`src/rtl/clk_div_pkg.sv`:
```
// Shared types and constants for the divider configuration controller.
package clk_div_pkg;

  typedef enum logic [1:0] {
    IDLE      = 2'd0,
    REQ       = 2'd1,
    WAIT_DONE = 2'd2
  } div_cfg_state_e;

  localparam logic [1:0] ERR_NONE    = 2'd0;
  localparam logic [1:0] ERR_INVALID = 2'd1;
  localparam logic [1:0] ERR_TIMEOUT = 2'd2;

  localparam int unsigned DEF_DIV_WIDTH = 32;

endpackage

```
`src/rtl/dffer.sv`:
```
// Enabled register with asynchronous active-low reset to a parameterised value.
module dffer #(
  parameter int unsigned      Width  = 1,
  parameter logic [Width-1:0] RstVal = '0
) (
  input  logic             clk_i,
  input  logic             rst_n_i,
  input  logic             en_i,
  input  logic [Width-1:0] d_i,
  output logic [Width-1:0] q_o
);

  always_ff @(posedge clk_i or negedge rst_n_i) begin
    if (!rst_n_i) begin
      q_o <= RstVal;
    end else if (en_i) begin
      q_o <= d_i;
    end
  end

endmodule

```
`src/rtl/dffr.sv`:
```
// Plain register with asynchronous active-low reset to a parameterised value.
module dffr #(
  parameter int unsigned      Width  = 1,
  parameter logic [Width-1:0] RstVal = '0
) (
  input  logic             clk_i,
  input  logic             rst_n_i,
  input  logic [Width-1:0] d_i,
  output logic [Width-1:0] q_o
);

  always_ff @(posedge clk_i or negedge rst_n_i) begin
    if (!rst_n_i) begin
      q_o <= RstVal;
    end else begin
      q_o <= d_i;
    end
  end

endmodule

```
`src/rtl/clk_int_div_cfg_ctrl.sv`:
```
// Validates ratio writes, hands them to the even divider over valid/ready, and commits them
// as current once the divider reports done. Keeps a one-deep pending slot for writes while busy.
module clk_int_div_cfg_ctrl
  import clk_div_pkg::*;
#(
  parameter int unsigned DIV_WIDTH   = DEF_DIV_WIDTH,
  parameter int unsigned DEF_DIV     = 4,
  parameter bit          INIT_LOAD   = 1'b1,
  parameter int unsigned TIMEOUT_CYC = 1024
) (
  input  logic                 clk_i,
  input  logic                 rst_n_i,
  input  logic                 cfg_wr_i,
  input  logic [DIV_WIDTH-1:0] cfg_div_i,
  input  logic                 err_clr_i,
  output logic                 cfg_busy_o,
  output logic [1:0]           err_o,
  output logic [DIV_WIDTH-1:0] cur_div_o,
  output logic [7:0]           upd_cnt_o,
  output logic [DIV_WIDTH-1:0] div_o,
  output logic                 div_valid_o,
  input  logic                 div_ready_i,
  input  logic                 div_done_i
);

  localparam int unsigned          CntW    = (TIMEOUT_CYC > 2) ? $clog2(TIMEOUT_CYC) : 1;
  localparam logic [DIV_WIDTH-1:0] DefDiv  = DIV_WIDTH'(DEF_DIV);
  localparam logic [CntW-1:0]      TmoLast = CntW'(TIMEOUT_CYC - 1);

  div_cfg_state_e       state_q, state_d;
  logic [1:0]           state_raw;
  logic [DIV_WIDTH-1:0] div_q, div_d;
  logic [DIV_WIDTH-1:0] cur_div_q;
  logic [7:0]           upd_cnt_q;
  logic [1:0]           err_q, err_d;
  logic                 pend_v_q, pend_v_d;
  logic [DIV_WIDTH-1:0] pend_div_q;
  logic [CntW-1:0]      tmo_q, tmo_d;
  logic                 init_q;

  logic                 wr_ok, wr_bad, idle_free, issue, commit, timeout, pend_load;
  logic [DIV_WIDTH-1:0] issue_div;

  assign state_q = div_cfg_state_e'(state_raw);

  always_comb begin
    state_d   = state_q;
    div_d     = div_q;
    err_d     = err_q;
    pend_v_d  = pend_v_q;
    issue     = 1'b0;
    issue_div = cfg_div_i;
    commit    = 1'b0;
    timeout   = 1'b0;

    wr_ok     = cfg_wr_i && (cfg_div_i != '0) && !cfg_div_i[0];
    wr_bad    = cfg_wr_i && !wr_ok;
    // Only a truly idle controller compares a write against cur_div; otherwise it is queued.
    idle_free = (state_q == IDLE) && !init_q && !pend_v_q;

    unique case (state_q)
      IDLE: begin
        if (init_q) begin
          issue     = 1'b1;
          issue_div = DefDiv;
        end else if (pend_v_q) begin
          issue     = 1'b1;
          issue_div = pend_div_q;
          pend_v_d  = 1'b0;
        end else if (wr_ok && (cfg_div_i != cur_div_q)) begin
          issue = 1'b1;
        end
      end
      REQ: begin
        if (tmo_q == TmoLast) begin
          timeout = 1'b1;
        end else if (div_ready_i) begin
          state_d = WAIT_DONE;
        end
      end
      WAIT_DONE: begin
        // The divider has already switched, so a done on the last cycle still commits.
        if (div_done_i) begin
          commit  = 1'b1;
          state_d = IDLE;
          if (pend_v_q) begin
            issue     = 1'b1;
            issue_div = pend_div_q;
            pend_v_d  = 1'b0;
          end
        end else if (tmo_q == TmoLast) begin
          timeout = 1'b1;
        end
      end
      default: state_d = IDLE;
    endcase

    if (timeout) begin
      state_d = IDLE;
    end
    if (issue) begin
      state_d = REQ;
      div_d   = issue_div;
    end

    pend_load = wr_ok && !idle_free;
    if (pend_load) begin
      pend_v_d = 1'b1;
    end

    if (issue) begin
      tmo_d = '0;
    end else if (state_q != IDLE) begin
      tmo_d = tmo_q + CntW'(1);
    end else begin
      tmo_d = tmo_q;
    end

    if (err_clr_i) begin
      err_d = ERR_NONE;
    end
    if (wr_bad) begin
      err_d = ERR_INVALID;
    end
    if (timeout) begin
      err_d = ERR_TIMEOUT;
    end
  end

  dffr #(.Width(2), .RstVal(2'(IDLE))) u_state (
    .clk_i   (clk_i),
    .rst_n_i (rst_n_i),
    .d_i     (state_d),
    .q_o     (state_raw)
  );

  dffr #(.Width(DIV_WIDTH), .RstVal(DefDiv)) u_div (
    .clk_i   (clk_i),
    .rst_n_i (rst_n_i),
    .d_i     (div_d),
    .q_o     (div_q)
  );

  dffer #(.Width(DIV_WIDTH), .RstVal(DefDiv)) u_cur_div (
    .clk_i   (clk_i),
    .rst_n_i (rst_n_i),
    .en_i    (commit),
    .d_i     (div_q),
    .q_o     (cur_div_q)
  );

  dffer #(.Width(8), .RstVal(8'd0)) u_upd_cnt (
    .clk_i   (clk_i),
    .rst_n_i (rst_n_i),
    .en_i    (commit),
    .d_i     (upd_cnt_q + 8'd1),
    .q_o     (upd_cnt_q)
  );

  dffr #(.Width(2), .RstVal(ERR_NONE)) u_err (
    .clk_i   (clk_i),
    .rst_n_i (rst_n_i),
    .d_i     (err_d),
    .q_o     (err_q)
  );

  dffr #(.Width(1), .RstVal(1'b0)) u_pend_v (
    .clk_i   (clk_i),
    .rst_n_i (rst_n_i),
    .d_i     (pend_v_d),
    .q_o     (pend_v_q)
  );

  dffer #(.Width(DIV_WIDTH), .RstVal('0)) u_pend_div (
    .clk_i   (clk_i),
    .rst_n_i (rst_n_i),
    .en_i    (pend_load),
    .d_i     (cfg_div_i),
    .q_o     (pend_div_q)
  );

  dffr #(.Width(CntW), .RstVal('0)) u_tmo (
    .clk_i   (clk_i),
    .rst_n_i (rst_n_i),
    .d_i     (tmo_d),
    .q_o     (tmo_q)
  );

  // Set through reset, cleared on the first edge after release.
  dffr #(.Width(1), .RstVal(INIT_LOAD)) u_init (
    .clk_i   (clk_i),
    .rst_n_i (rst_n_i),
    .d_i     (1'b0),
    .q_o     (init_q)
  );

  assign div_o       = div_q;
  assign div_valid_o = (state_q == REQ);
  assign cfg_busy_o  = (state_q != IDLE) || pend_v_q;
  assign err_o       = err_q;
  assign cur_div_o   = cur_div_q;
  assign upd_cnt_o   = upd_cnt_q;

endmodule

```
`config.mk`:
```
export PLATFORM = ihp-sg13g2
export DESIGN_NAME = clk_int_div_cfg_ctrl
export DESIGN_NICKNAME = d
export VERILOG_FILES = /design/src/rtl/clk_div_pkg.sv /design/src/rtl/dffer.sv /design/src/rtl/dffr.sv /design/src/rtl/clk_int_div_cfg_ctrl.sv
export SDC_FILE = /design/constraint.sdc
export NUM_CORES = 1
export LEC_CHECK = 0
export BUFFER_PORTS_ARGS = -buffer_cell sg13g2_buf_2
export CORE_ASPECT_RATIO = 0.9
export CORE_MARGIN = 35
export CORE_UTILIZATION = 30
export DETAILED_ROUTE_END_ITERATION = 6
export PLACE_DENSITY_LB_ADDON = 0.2
export SYNTH_ARGS = -nofsm -noshare
export SYNTH_HDL_FRONTEND = slang
export SYNTH_SLANG_ARGS = --single-unit
```
`constraint.sdc`:
```
create_clock -name clk_i -period 1.1 [get_ports clk_i]
set_input_delay 0.165 -clock clk_i [delete_from_list [all_inputs] [get_ports clk_i]]
set_output_delay 0.165 -clock clk_i [all_outputs]
set_load 0.005 [all_outputs]
```
# After elaboration in Yosys (flattened, before gate mapping)
# Cells that the tools add are included.
# word_totals
regBits	120
inputBits	38
output_inout_bits	76
word_cells	72
# op_classes
add_sub_neg	2
n_eq_ne	10
mux	30
n_reduce_logical	21
# ops
operator	count
$mux 32	3
$pmux 32 s2	1
$ne 32x32->1	1
$reduce_bool 32->1	1
$mux 10	2
$mux 2	8
$mux 1	12
$add 10x1->10 const B	1
$eq 10x10->1 const B	1
$ne 3x3->1 const B	3
$add 8x1->8 const B	1
$ne 4x4->1 const B	2
$logic_and 1x1->1	7
$pmux 1 s2	3
$pmux 2 s3	1
$reduce_bool 3->1	2
$logic_not 1->1	5
$ne 4x1->1 const B	1
$reduce_and 4->1	1
$reduce_bool 2->1	2
$reduce_and 3->1	1
$eq 2x1->1 const B	1
$eq 2x2->1 const B	1
$logic_not 2->1	1
$logic_or 1x1->1	1

# Longest topological paths before layout
# Gate-level depths: netlist of the first run.
# logic_depth
word_depth	10
mapped_depth	10
depth_no_buf	6

# Modules after synthesis
# A second synthesis of the first run with hierarchy kept.
# unflattened
hier_cells	544
area_unflattened_um2	11258.4
# by_module_without_submodules
module	instances	cells_each	area_per_inst_um2	seq_area_each_um2
clk_int_div_cfg_ctrl	1	337	3623.4	0.0
dffer at u_cur_div	1	70	2338.8	1567.6
dffer at u_pend_div	1	68	2333.3	1567.6
dffr at u_div	1	34	1582.2	1567.6
dffer at u_upd_cnt	1	17	582.4	391.9
dffr at u_tmo	1	10	489.9	489.9
dffr at u_err ...	2	2	98.0	98.0
dffr at u_init	1	3	63.5	49.0
dffr at u_pend_v	1	1	49.0	49.0

# Worst setup path after synthesis of the first run
# No wires, ideal clock.
# synth_timing
path_type	reg2reg
start	register u_cur_div.q_o[17]
end	register u_tmo.q_o[8]
arrival_ps	1109
required_time_ps	984
slack_ps	-125
stages_incl_launch_ff	10
path_buffers	3
path_cell_list	dfrbpq_1 > xor2_1 > nor4_2 > nand4_1 > o21ai_1 > buf_2 > and2_1 > buf_8 > buf_8 > and2_1
# synth_between
elab_chain_len	7
elab_cells_between_ends	8
classes_between	1 x eq/ne; 5 x mux; 2 x reduce/logical
# synth_rtl
item	line	text
start, declared	dffer.sv:10	output logic [Width-1:0] q_o
start signal, assigned	dffer.sv:15	q_o <= RstVal;
start signal, assigned	dffer.sv:17	q_o <= d_i;
$ne 32x32->1 *	clk_int_div_cfg_ctrl.sv:70	end else if (wr_ok && (cfg_div_i != cur_div_q)) begin
$logic_and 1x1->1 *	clk_int_div_cfg_ctrl.sv:70	
$mux 1 *	clk_int_div_cfg_ctrl.sv:70	
$mux 1 *	clk_int_div_cfg_ctrl.sv:66	end else if (pend_v_q) begin
$mux 1 *	clk_int_div_cfg_ctrl.sv:63	if (init_q) begin
$pmux 1 s2 *	clk_int_div_cfg_ctrl.sv:61	unique case (state_q)
$mux 10 or $reduce_bool 2->1 (tied branches)	n/a	
end signal, assigned	dffr.sv:14	q_o <= RstVal;
end signal, assigned	dffr.sv:16	q_o <= d_i;
end, declared	dffr.sv:9	output logic [Width-1:0] q_o
# Mark *: on every way between the ends. The rest lies on a longest branch, timed or not.
# A chain may end at the register's enable or synchronous reset.

# Worst setup path after layout of the first run
# layout_timing
start	register u_cur_div.q_o[5]
end	register u_div.q_o[24]
# layout_between
elab_chain_len	6
# layout_rtl
item	line
$ne 32x32->1	clk_int_div_cfg_ctrl.sv:70
$logic_and 1x1->1	clk_int_div_cfg_ctrl.sv:70
$mux 1	clk_int_div_cfg_ctrl.sv:70
$mux 1	clk_int_div_cfg_ctrl.sv:66
$mux 1	clk_int_div_cfg_ctrl.sv:63
$pmux 1 s2	clk_int_div_cfg_ctrl.sv:61
end signal, assigned	dffr.sv:14
end signal, assigned	dffr.sv:16
end, declared	dffr.sv:9
# Every way passes these cells.

==> results of run 1 <==
==> layout by cell type, fill, tap and decap left out, types with 2 or more instances in the layout <==
master	netlist	layout
nand2_2	1	5
a21oi_2	1	2
nor3_2	1	2
nor3_1	4	3
dfrbpq_1	120	110
nor2_2	1	4
or2_1	5	5
nor2b_1	5	4
nand4_1	11	11
nor2_1	9	6
xnor2_1	27	27
nand3_1	9	9
buf_1	14	152
buf_4	2	9
inv_1	37	45
xor2_1	19	19
a21o_1	3	3
nand2b_1	9	8
nor4_2	4	9
nor4_1	10	5
buf_2	5	133
nand2_1	70	66
nor2b_2	1	2
o21ai_1	70	70
buf_8	7	59
buf_16	0	24
and2_1	14	13
and4_1	10	9
a21oi_1	4	3
dfrbpq_2	0	10
a22oi_1	30	30
mux2_1	34	34
==> power by group through the flow <==
stage | Sequential, mW | Combinational [mW] | Clock, mW
6_report | 8.55 | 5.94 | 6.12
3_3_place_gp | 8.55 | 5.56 | 0
5_1_grt | 8.66 | 6.58 | 6.39
3_5_place_dp | 8.59 | 5.59 | 0
2_1_floorplan | 8.57 | 2.39 | 0
4_1_cts | 8.56 | 5.89 | 6.16
==> worst register-to-register path, delay by kind of cell, from the launching register on <==
kind	cells	stage delay (ns)
simple gates	2	0.32
xor+xnor	1	0.18
buf+inv	3	0.30
flops	1	0.19
compound gates	3	0.29
==> how the worst max path moves through the flow <==
stage	cells past startpoint	slack [ns]	to
floorplan	9	-0.12	u_tmo.q_o[8]
global placement	10	-0.43	u_tmo.q_o[2]
detailed placement	10	-0.46	u_pend_div.q_o[25]
CTS	9	-0.28	u_div.q_o[24]
global route	9	-0.39	u_div.q_o[4]
finish	9	-0.30	u_div.q_o[24]
==> per-stage QoR <==
stage	hold slack, ns	std cells	TNS [ns]	total power, mW
after floorplan	0.2534	538	-3.926	10.96
after global placement	0.2648	804	-31.70	14.11
after detailed placement	0.2709	805	-32.66	14.18
after CTS	0.006146	885	-12.39	20.60
after global routing	0.004443	896	-18.65	21.63
final	0.02128	896	-12.19	20.62
==> flip-flops by register name, indices dropped and copies added, names as in the netlist <==
register,cells
u_cur_div.q_o,32
u_div.q_o,32
u_pend_div.q_o,32
u_tmo.q_o,10
u_upd_cnt.q_o,8
u_err.q_o,2
u_state.q_o,2
u_init.q_o,1
u_pend_v.q_o,1
==> routing by layer <==
metal / GRT usage / vias up
Metal2: 0.1394 / 2308
Metal4: 0.0005810 / 0
Metal5: 0 / -
Metal1: - / 2655
Metal3: 0.09124 / 51
==> timing repair <==
action,4_1_cts,5_1_grt
setup buffers,20,12
hold buffers,1,0
hold endpoints to repair,2,0
resized for setup,18,20
setup endpoints to repair,83,91
pin swaps,21,28
==> cell type report <==
| type | instances | share of cell area |
|---|---|---|
| inverters | 37 | 0.01340 |
| multi-input cells | 352 | 0.2623 |
| clock buffers | 51 | 0.1010 |
| flip-flops and latches | 120 | 0.3924 |
| tie cells | 1 | 0.0004829 |
| clock inverters | 8 | 0.002897 |
| repair buffers | 327 | 0.2275 |
==> logic make-up (layout without fill, tap and decap cells) <==
group,Yosys count,count (layout)
AND/OR/NAND/NOR,164,164
flip-flops,120,120
AO/OA/AOI/OAI,108,108
buffers and inverters,65,423
XOR/XNOR,46,46
multiplexers,34,34
other,1,1
==> flow_summary_export.csv, run 1 <==
group,metric,value,unit
run_status,status,"finished, violations left",
run_status,violations,"fanout limit, setup timing",
min_path,hp-start,"err_clr_i",
critical_path,start_kind,"flop",
clock_network,clockBufferDepth,3,
sta,maxSlewViolCount,0,
drt,antenna_left,0,
sta,slew_headroom,0.8919,
power_and_ir_drop,power.switching,5.165,mW
final_layout,antenna_cells,0,
logic_synthesis,synth-compound-area-share,0.1022,
critical_path,r2r_slack,-0.30,ns
min_path,holdPathStages,3,
min_path,hold_path.class,"input port to flop",
final_layout,fin_nets,926,
sta,fin_worst_skew,0.003790,ns
sta,drv_fanout,1,
grt,antenna_found_initial,0,
power_and_ir_drop,switching_share,0.2505,
drt,wl_metal4,406,um
critical_path,slowest_stage,"dfrbpq_1",
die,coreArea,33150,um2
critical_path,cp-startpoint,"u_cur_div.q_o[5]",
critical_path,end_kind,"flop",
die,dieArea,65050,um2
clock_network,cts.sinks,120,
final_layout,final_layout_size_suffix_gt1_frac,0.2924,
grt,grt_pass1_wl,41000,um
die,rows,45,
power_and_ir_drop,p_int,15.45,mW
final_layout,finish.utilization,0.4534,
logic_synthesis,synth_area_leaders,"dfrbpq_1, o21ai_1, mux2_1",
drt,wl_metal2,15520,um
power_and_ir_drop,comb_power_share,0.288,
logic_synthesis,syn_inst,538,
die,io_pins,114,
logic_synthesis,syn_area_per_cell,19.08,um2
drt,viasPerCell,5.596,
logic_synthesis,muxShareOfSynthArea,0.06010,
clock_network,cts_root_buf,"buf_8",
die,taps,0,
sta,min_period,1.404,ns
logic_synthesis,syn-num-nets,576,
logic_synthesis,yosys.area_share.simple,0.1464,
logic_synthesis,synth_top_area_cell,"dfrbpq_1",
clock_network,cts_max_level,5,
grt,grt_max_degree,17,
placed_design,globalplace.congestion,0.5261,
logic_synthesis,ys_warn_count,1,
critical_path,r2r_end,"u_div.q_o[24]",
die,dieWidth,265.0,um
final_layout,stdcell_area,15030,um2
critical_path,cp.required,1.34,ns
sta,rsz0062_at_grt,"yes",
critical_path,crit_path_cell_trace,"xor2_1, nor4_2, nand4_1, o21ai_1, buf_2, buf_16, buf_8, o21ai_1, a22oi_1",
power_and_ir_drop,clock_power_share,0.297,
sta,final.period_utilization,1.277,
logic_synthesis,synthXorXnorAreaFrac,0.06505,
clock_network,cts_tree,"done",
placed_design,place_area,12930,um2
power_and_ir_drop,ir_drop,0.01911,V
die,start_util,0.3097,
sta,worst_pin_slew,0.2711,ns
placed_design,hpwl,22630,um
grt,grt.total_usage,0.05672,
logic_synthesis,synth.most_common_cell,"dfrbpq_1",
critical_path,r2r-start,"u_cur_div.q_o[5]",
drt,remaining_drc_errors,0,
sta,fin_ws,-0.3044,ns
drt,wl,28330,um
logic_synthesis,ys_seq_elements,120,
drt,top_layer_used,"Metal4",
clock_network,cts.clk_slew.worst_paths,0.02,ns
logic_synthesis,synth_top_area_share,0.5727,
die,dieHeight,245.5,um
drt,dr.pass1.iters,4,
critical_path,slowest_delay,0.19,ns
placed_design,io_buffers,113,
drt,post_drt_wl_per_cell,31.61,um
sta,setup_viol,76,
drt,dr_total_vias,5014,
sta,max_freq,712.1,MHz
critical_path,crit_fanout,8,
critical_path,reg2regPathDepth,9,
grt,gr-total-overflow,0,
final_layout,area.growth.synth_to_final,46.39,%
critical_path,crit_top_cell,"o21ai_1",
drt,metal3_length,12400,um
logic_synthesis,synth_comb_area_leader,"simple AND/OR/NAND/NOR gates",
critical_path,critPathBufInv,3,
job,max_cap_viol_count,0,
min_path,whs_endpoint,"u_err.q_o[1]",
grt,grt_pass1_vias,5385,
clock_network,cts_buffers,49,
logic_synthesis,synth_cell_types,31,
placed_design,dp_slack,-0.4585,ns
critical_path,critPathArrivalTime,1.65,ns
logic_synthesis,synthTopCellsByCount,"dfrbpq_1, nand2_1, o21ai_1",
critical_path,cp_top_family,"simple AND/OR/NAND/NOR gates",
final_layout,seq_area,5897,um2
drt,initialDrtViolationCount,175,
power_and_ir_drop,leakagePower,1257,nW
critical_path,worstSetupPathType,"flop to flop",
final_layout,multi_input_area,3943,um2
final_layout,nFillCells,1957,
logic_synthesis,synth_ff_type,"dfrbpq_1",
logic_synthesis,synth_seq_area_share,0.5727,
power_and_ir_drop,seqPwrFrac,0.415,
power_and_ir_drop,p_per_area,1372,nW/um2
sta,hold_viol_final,0,
logic_synthesis,syn_area,10270,um2
clock_network,insertion_delay,0.37,ns
Note: power is estimated with default switching activity, not from simulation.
==> inputs of run 2 (changes only) <==
--- a/constraint.sdc
+++ b/constraint.sdc
@@ -3,2 +3,2 @@
 set_output_delay 0.165 -clock clk_i [all_outputs]
-set_load 0.005 [all_outputs]
+set_load 0.01 [all_outputs]
==> flow_summary_export.csv, run 2 (synthesis results as in run 1) <==
group,metric,value,unit
sta,rsz0062_at_grt,"yes",
grt,grt.total_usage,0.05583,
grt,grt_pass1_wl,40550,um
critical_path,slowest_delay,0.20,ns
power_and_ir_drop,p_per_area,1384,nW/um2
die,dieArea,65050,um2
final_layout,stdcell_area,15070,um2
final_layout,antenna_cells,0,
sta,final.period_utilization,1.333,
critical_path,cp.required,1.34,ns
run_status,status,"finished, violations left",
drt,post_drt_wl_per_cell,31.51,um
drt,initialDrtViolationCount,246,
critical_path,cp_top_family,"simple AND/OR/NAND/NOR gates",
sta,maxSlewViolCount,0,
drt,antenna_left,0,
grt,grt_max_degree,17,
job,max_cap_viol_count,0,
clock_network,cts_tree,"done",
grt,gr-total-overflow,0,
clock_network,cts_root_buf,"buf_8",
critical_path,crit_path_cell_trace,"xnor2_1, and4_1, nand4_1, o21ai_1, and2_2, buf_8, buf_1, a22oi_1",
critical_path,end_kind,"flop",
critical_path,worstSetupPathType,"flop to flop",
placed_design,place_area,12820,um2
drt,wl,28200,um
final_layout,area.growth.synth_to_final,46.82,%
final_layout,nFillCells,1957,
critical_path,slowest_stage,"and4_1",
sta,fin_worst_skew,0.02018,ns
clock_network,cts_max_level,5,
final_layout,final_common_cell,"buf_1",
final_layout,mostFrequentLayoutCells,"buf_1, buf_2, dfrbpq_1, o21ai_1, nand2_1",
sta,hold_viol_final,0,
clock_network,cts.clk_slew.worst_paths,0.02,ns
drt,dr_total_vias,5202,
critical_path,start_kind,"flop",
critical_path,critPathArrivalTime,1.71,ns
die,dieWidth,265.0,um
drt,remaining_drc_errors,0,
grt,grt_pass1_vias,5362,
sta,drv_fanout,1,
drt,metal3_length,12060,um
critical_path,critPathBufInv,2,
clock_network,cts_buffers,49,
final_layout,fin_nets,924,
final_layout,top_regs,"u_cur_div.q_o x32, u_div.q_o x32, u_pend_div.q_o x32",
sta,slew_headroom,0.9046,
sta,setup_tns,-15.80,ns
clock_network,clockBufferDepth,3,
sta,worst_pin_slew,0.2391,ns
sta,max_freq,681.9,MHz
drt,wl_metal4,878,um
clock_network,insertion_delay,0.38,ns
die,coreArea,33150,um2
die,rows,45,
drt,dr.pass1.iters,5,
die,start_util,0.3097,
placed_design,io_buffers,113,
clock_network,cts.sinks,120,
die,io_pins,114,
grt,antenna_found_initial,0,
final_layout,final_layout_size_suffix_gt1_frac,0.3017,
die,taps,0,
die,dieHeight,245.5,um
sta,setup_viol,76,
run_status,violations,"fanout limit, setup timing",
critical_path,crit_fanout,4,
power_and_ir_drop,leakagePower,1253,nW
drt,viasPerCell,5.812,
sta,min_period,1.467,ns
drt,top_layer_used,"Metal4",
min_path,hold_path.class,"input port to flop",
power_and_ir_drop,ir_drop,0.02771,V
sta,fin_ws,-0.3665,ns
drt,wl_metal2,15260,um
placed_design,hpwl,22210,um
placed_design,globalplace.congestion,0.5256,
run 2: cell types whose count changed in the layout (fill, tap and decap cells not counted):
cell | previous run | this run
buf_8 | 59 | 58
buf_16 | 24 | 25
dfrbpq_1 | 110 | 103
nor4_1 | 5 | 4
dfrbpq_2 | 10 | 17
buf_1 | 152 | 148
nor4_2 | 9 | 10
buf_2 | 133 | 137
dlygate4sd3_1 | 1 | 4
buf_4 | 9 | 5
run 2: worst min-delay path, cell delays in order:
cell and delay, ns:
buf_2 0.05, nand2b_1 0.06, o21ai_1 0.06
run 2: layout make-up:
type | count | area (um2) | area share
tie | 1 | 7.258 | 0.0004815
clock buffer | 52 | 1526 | 0.1012
clock inverter | 8 | 43.55 | 0.002889
inverter | 37 | 201.4 | 0.01336
timing repair buffer | 325 | 3431 | 0.2276
multi-input combinational | 352 | 3954 | 0.2623
sequential | 120 | 5910 | 0.3921
run 2: repair_timing:
| item | in CTS | in global routing |
|---|---|---|
| hold buffers | 1 | 3 |
| gates resized for setup | 25 | 27 |
| endpoints found under the setup margin | 82 | 92 |
| setup buffers | 19 | 11 |
| pin swaps | 39 | 33 |
| gates cloned | 0 | 0 |
| hold endpoints to repair | 2 | 3 |
run 2: power breakdown:
| part | switching (mW) | internal [mW] |
|---|---|---|
| sequential | 0.549 | 8.05 |
| clock | 1.72 | 4.36 |
| combinational | 3.09 | 3.09 |
run 2: final timing paths:
kind | startpoint | end | slack (ns) | cells after the start
worst max-delay path | u_cur_div.q_o[8] | u_div.q_o[7] | -0.37 | 8
worst min-delay path | err_clr_i | u_err.q_o[1] | 0.02 | 3
worst max register to register | u_cur_div.q_o[8] | u_div.q_o[7] | -0.37 | 8
worst min register to register | u_pend_div.q_o[0] | u_pend_div.q_o[0] | 0.27 | 1
max in group asynchronous | rst_n_i | u_cur_div.q_o[0] | 0.55 | 3
min in group asynchronous | rst_n_i | u_cur_div.q_o[11] | 0.22 | 2
run 2: per-layer routing:
layer / GRT usage / vias to the layer above
Metal3: 0.08924 / 148
Metal5: 0 / -
Metal1: - / 2664
Metal2: 0.1385 / 2390
Metal4: 0 / 0
run 2: metrics by stage:
step | setup WS, ns | power [mW] | hold slack [ns] | instances | utilization
2_1_floorplan | -0.1328 | 11.17 | 0.2534 | 538 | -
3_5_place_dp | -0.4839 | 14.18 | 0.2654 | 805 | 0.3867
6_report | -0.3665 | 20.85 | 0.02434 | 895 | 0.4547
3_3_place_gp | -0.4782 | 14.10 | 0.2653 | 805 | 0.3867
5_1_grt | -0.5128 | 21.89 | 0.02959 | 895 | 0.4547
4_1_cts | -0.3358 | 20.73 | 0.004479 | 882 | 0.4438
==> inputs of run 3 (changes only) <==
Settings changed: SKIP_CTS_REPAIR_TIMING set to 1.
==> flow_summary_export.csv, run 3 (synthesis results as in run 1) <==
group,metric,value,unit
power_and_ir_drop,ir_drop,0.02692,V
grt,grt_pass1_vias,5313,
final_layout,area.growth.synth_to_final,46.84,%
grt,gr-total-overflow,0,
final_layout,multi_input_area,3943,um2
sta,hold-worst-slack,0.02303,ns
sta,worst_pin_slew,0.2415,ns
sta,max_freq,689.7,MHz
sta,final.period_utilization,1.318,
final_layout,nFillCells,1946,
drt,wl,28190,um
die,coreArea,33150,um2
final_layout,final_layout_size_suffix_gt1_frac,0.2942,
clock_network,cts_tree,"done",
critical_path,critPathArrivalTime,1.69,ns
critical_path,slowest_delay,0.21,ns
die,dieArea,65050,um2
final_layout,fin_nets,923,
grt,antenna_found_initial,0,
clock_network,insertion_delay,0.38,ns
critical_path,r2r-start,"u_cur_div.q_o[8]",
critical_path,crit_fanout,8,
drt,dr_total_vias,5150,
clock_network,cts.sinks,120,
run_status,violations,"fanout limit, setup timing",
final_layout,top_regs,"u_cur_div.q_o x32, u_div.q_o x32, u_pend_div.q_o x32",
sta,rsz0062_at_grt,"yes",
sta,min_period,1.450,ns
clock_network,cts_root_buf,"buf_8",
sta,hold_viol_final,0,
critical_path,crit_top_cell,"o21ai_1",
sta,slew_headroom,0.9037,
die,io_pins,114,
drt,dr.pass1.iters,5,
grt,grt_pass1_wl,40200,um
sta,fin_ws,-0.3500,ns
run_status,status,"finished, violations left",
clock_network,cts_max_level,5,
die,dieHeight,245.5,um
critical_path,r2r_slack,-0.35,ns
grt,grt_max_degree,17,
job,max_cap_viol_count,0,
clock_network,clockBufferDepth,3,
final_layout,seq_area,5902,um2
power_and_ir_drop,clock_power_share,0.292,
drt,initialDrtViolationCount,243,
final_layout,finish.utilization,0.4547,
critical_path,reg2regPathDepth,9,
drt,wl_metal4,655,um
final_layout,final_common_cell,"buf_1",
sta,maxSlewViolCount,0,
drt,post_drt_wl_per_cell,31.53,um
critical_path,cp-startpoint,"u_cur_div.q_o[8]",
placed_design,hpwl,22210,um
final_layout,fin_cells,894,
power_and_ir_drop,switching_share,0.2566,
die,start_util,0.3097,
final_layout,mostFrequentLayoutCells,"buf_1, buf_2, dfrbpq_1, o21ai_1, nand2_1",
final_layout,antenna_cells,0,
power_and_ir_drop,power.switching,5.327,mW
drt,wl_metal2,15460,um
clock_network,cts.clk_slew.worst_paths,0.02,ns
critical_path,end_kind,"flop",
critical_path,worstSetupPathType,"flop to flop",
critical_path,critPathBufInv,3,
critical_path,crit_path_cell_trace,"xnor2_1, and4_1, nand4_1, o21ai_1, buf_2, buf_8, buf_16, o21ai_1, a22oi_1",
critical_path,slowest_stage,"and4_1",
sta,fin_worst_skew,0.01938,ns
critical_path,cp.required,1.34,ns
sta,setup_viol,78,
power_and_ir_drop,p_int,15.43,mW
placed_design,globalplace.congestion,0.5256,
die,taps,0,
critical_path,start_kind,"flop",
placed_design,placed_cells,805,
power_and_ir_drop,seqPwrFrac,0.414,
drt,viasPerCell,5.761,
critical_path,r2r_end,"u_div.q_o[20]",
placed_design,io_buffers,113,
sta,drv_fanout,1,
power_and_ir_drop,p_per_area,1377,nW/um2
critical_path,worstSetupEndpoint,"u_div.q_o[20]",
critical_path,cp.depth,9,
die,dieWidth,265.0,um
min_path,hold_path.class,"input port to flop",
die,rows,45,
drt,remaining_drc_errors,0,
critical_path,cp_top_family,"simple AND/OR/NAND/NOR gates",
drt,metal3_length,12070,um
drt,antenna_left,0,
grt,grt.total_usage,0.05547,
power_and_ir_drop,comb_power_share,0.294,
clock_network,cts_buffers,49,
power_and_ir_drop,leakagePower,1255,nW
==> run 3: cell types whose count changed in the layout (fill, tap and decap cells not counted) <==
cell,previous run,this run
buf_16,25,28
dfrbpq_2,17,13
buf_1,148,149
buf_8,58,53
buf_2,137,138
dfrbpq_1,103,107
nor4_2,10,9
nor4_1,4,5
buf_4,5,4
==> run 3: routing by layer <==
layer	vias up	global-route usage	share of wire
Metal3	113	0.08893	0.43
Metal2	2380	0.1372	0.55
Metal5	-	0	0
Metal1	2657	-	-
Metal4	0	0	0.023
==> run 3: final cells by class <==
cell class              instances  share of cell area
flip-flops and latches        120              0.3916
clock buffers                  52              0.1012
repair buffers                324              0.2289
tie cells                       1           0.0004815
multi-input cells             352              0.2616
inverters                      37             0.01336
clock inverters                 8            0.002889
==> run 3: power groups by stage <==
stage                     registers, mW  clock network, mW  logic (mW)
final                              8.58               6.07        6.10
after global routing               8.70               6.38        6.70
after CTS                          8.58               6.13        5.61
after detailed placement           8.61                  0        5.56
after global placement             8.58                  0        5.52
after floorplan                    8.77                  0        2.40
==> run 3: how the worst min path moves through the flow <==
stage,start,to,cells past startpoint,slack (ns)
2_1_floorplan,u_pend_div.q_o[0],u_pend_div.q_o[0],1,0.25
3_3_place_gp,u_pend_div.q_o[0],u_pend_div.q_o[0],1,0.27
3_5_place_dp,u_pend_div.q_o[0],u_pend_div.q_o[0],1,0.27
4_1_cts,div_ready_i,u_state.q_o[1],3,-0.03
5_1_grt,cfg_div_i[14],u_div.q_o[14],3,0.02
6_report,err_clr_i,u_err.q_o[1],3,0.02
==> run 3: stage by stage <==
stage / area, um2 / power [mW] / setup TNS (ns) / setup slack [ns]
floorplan: 10410 / 11.17 / -4.334 / -0.1328
global placement: 12820 / 14.10 / -33.84 / -0.4782
detailed placement: 12820 / 14.18 / -32.02 / -0.4839
CTS: 14390 / 20.32 / -16.11 / -0.3833
global route: 15070 / 21.78 / -21.92 / -0.4673
finish: 15070 / 20.76 / -15.72 / -0.3500
==> run 3: tightest hold or removal path, cell delays in order <==
cell      delay [ns]
buf_2           0.05
nand2b_1        0.06
o21ai_1         0.06
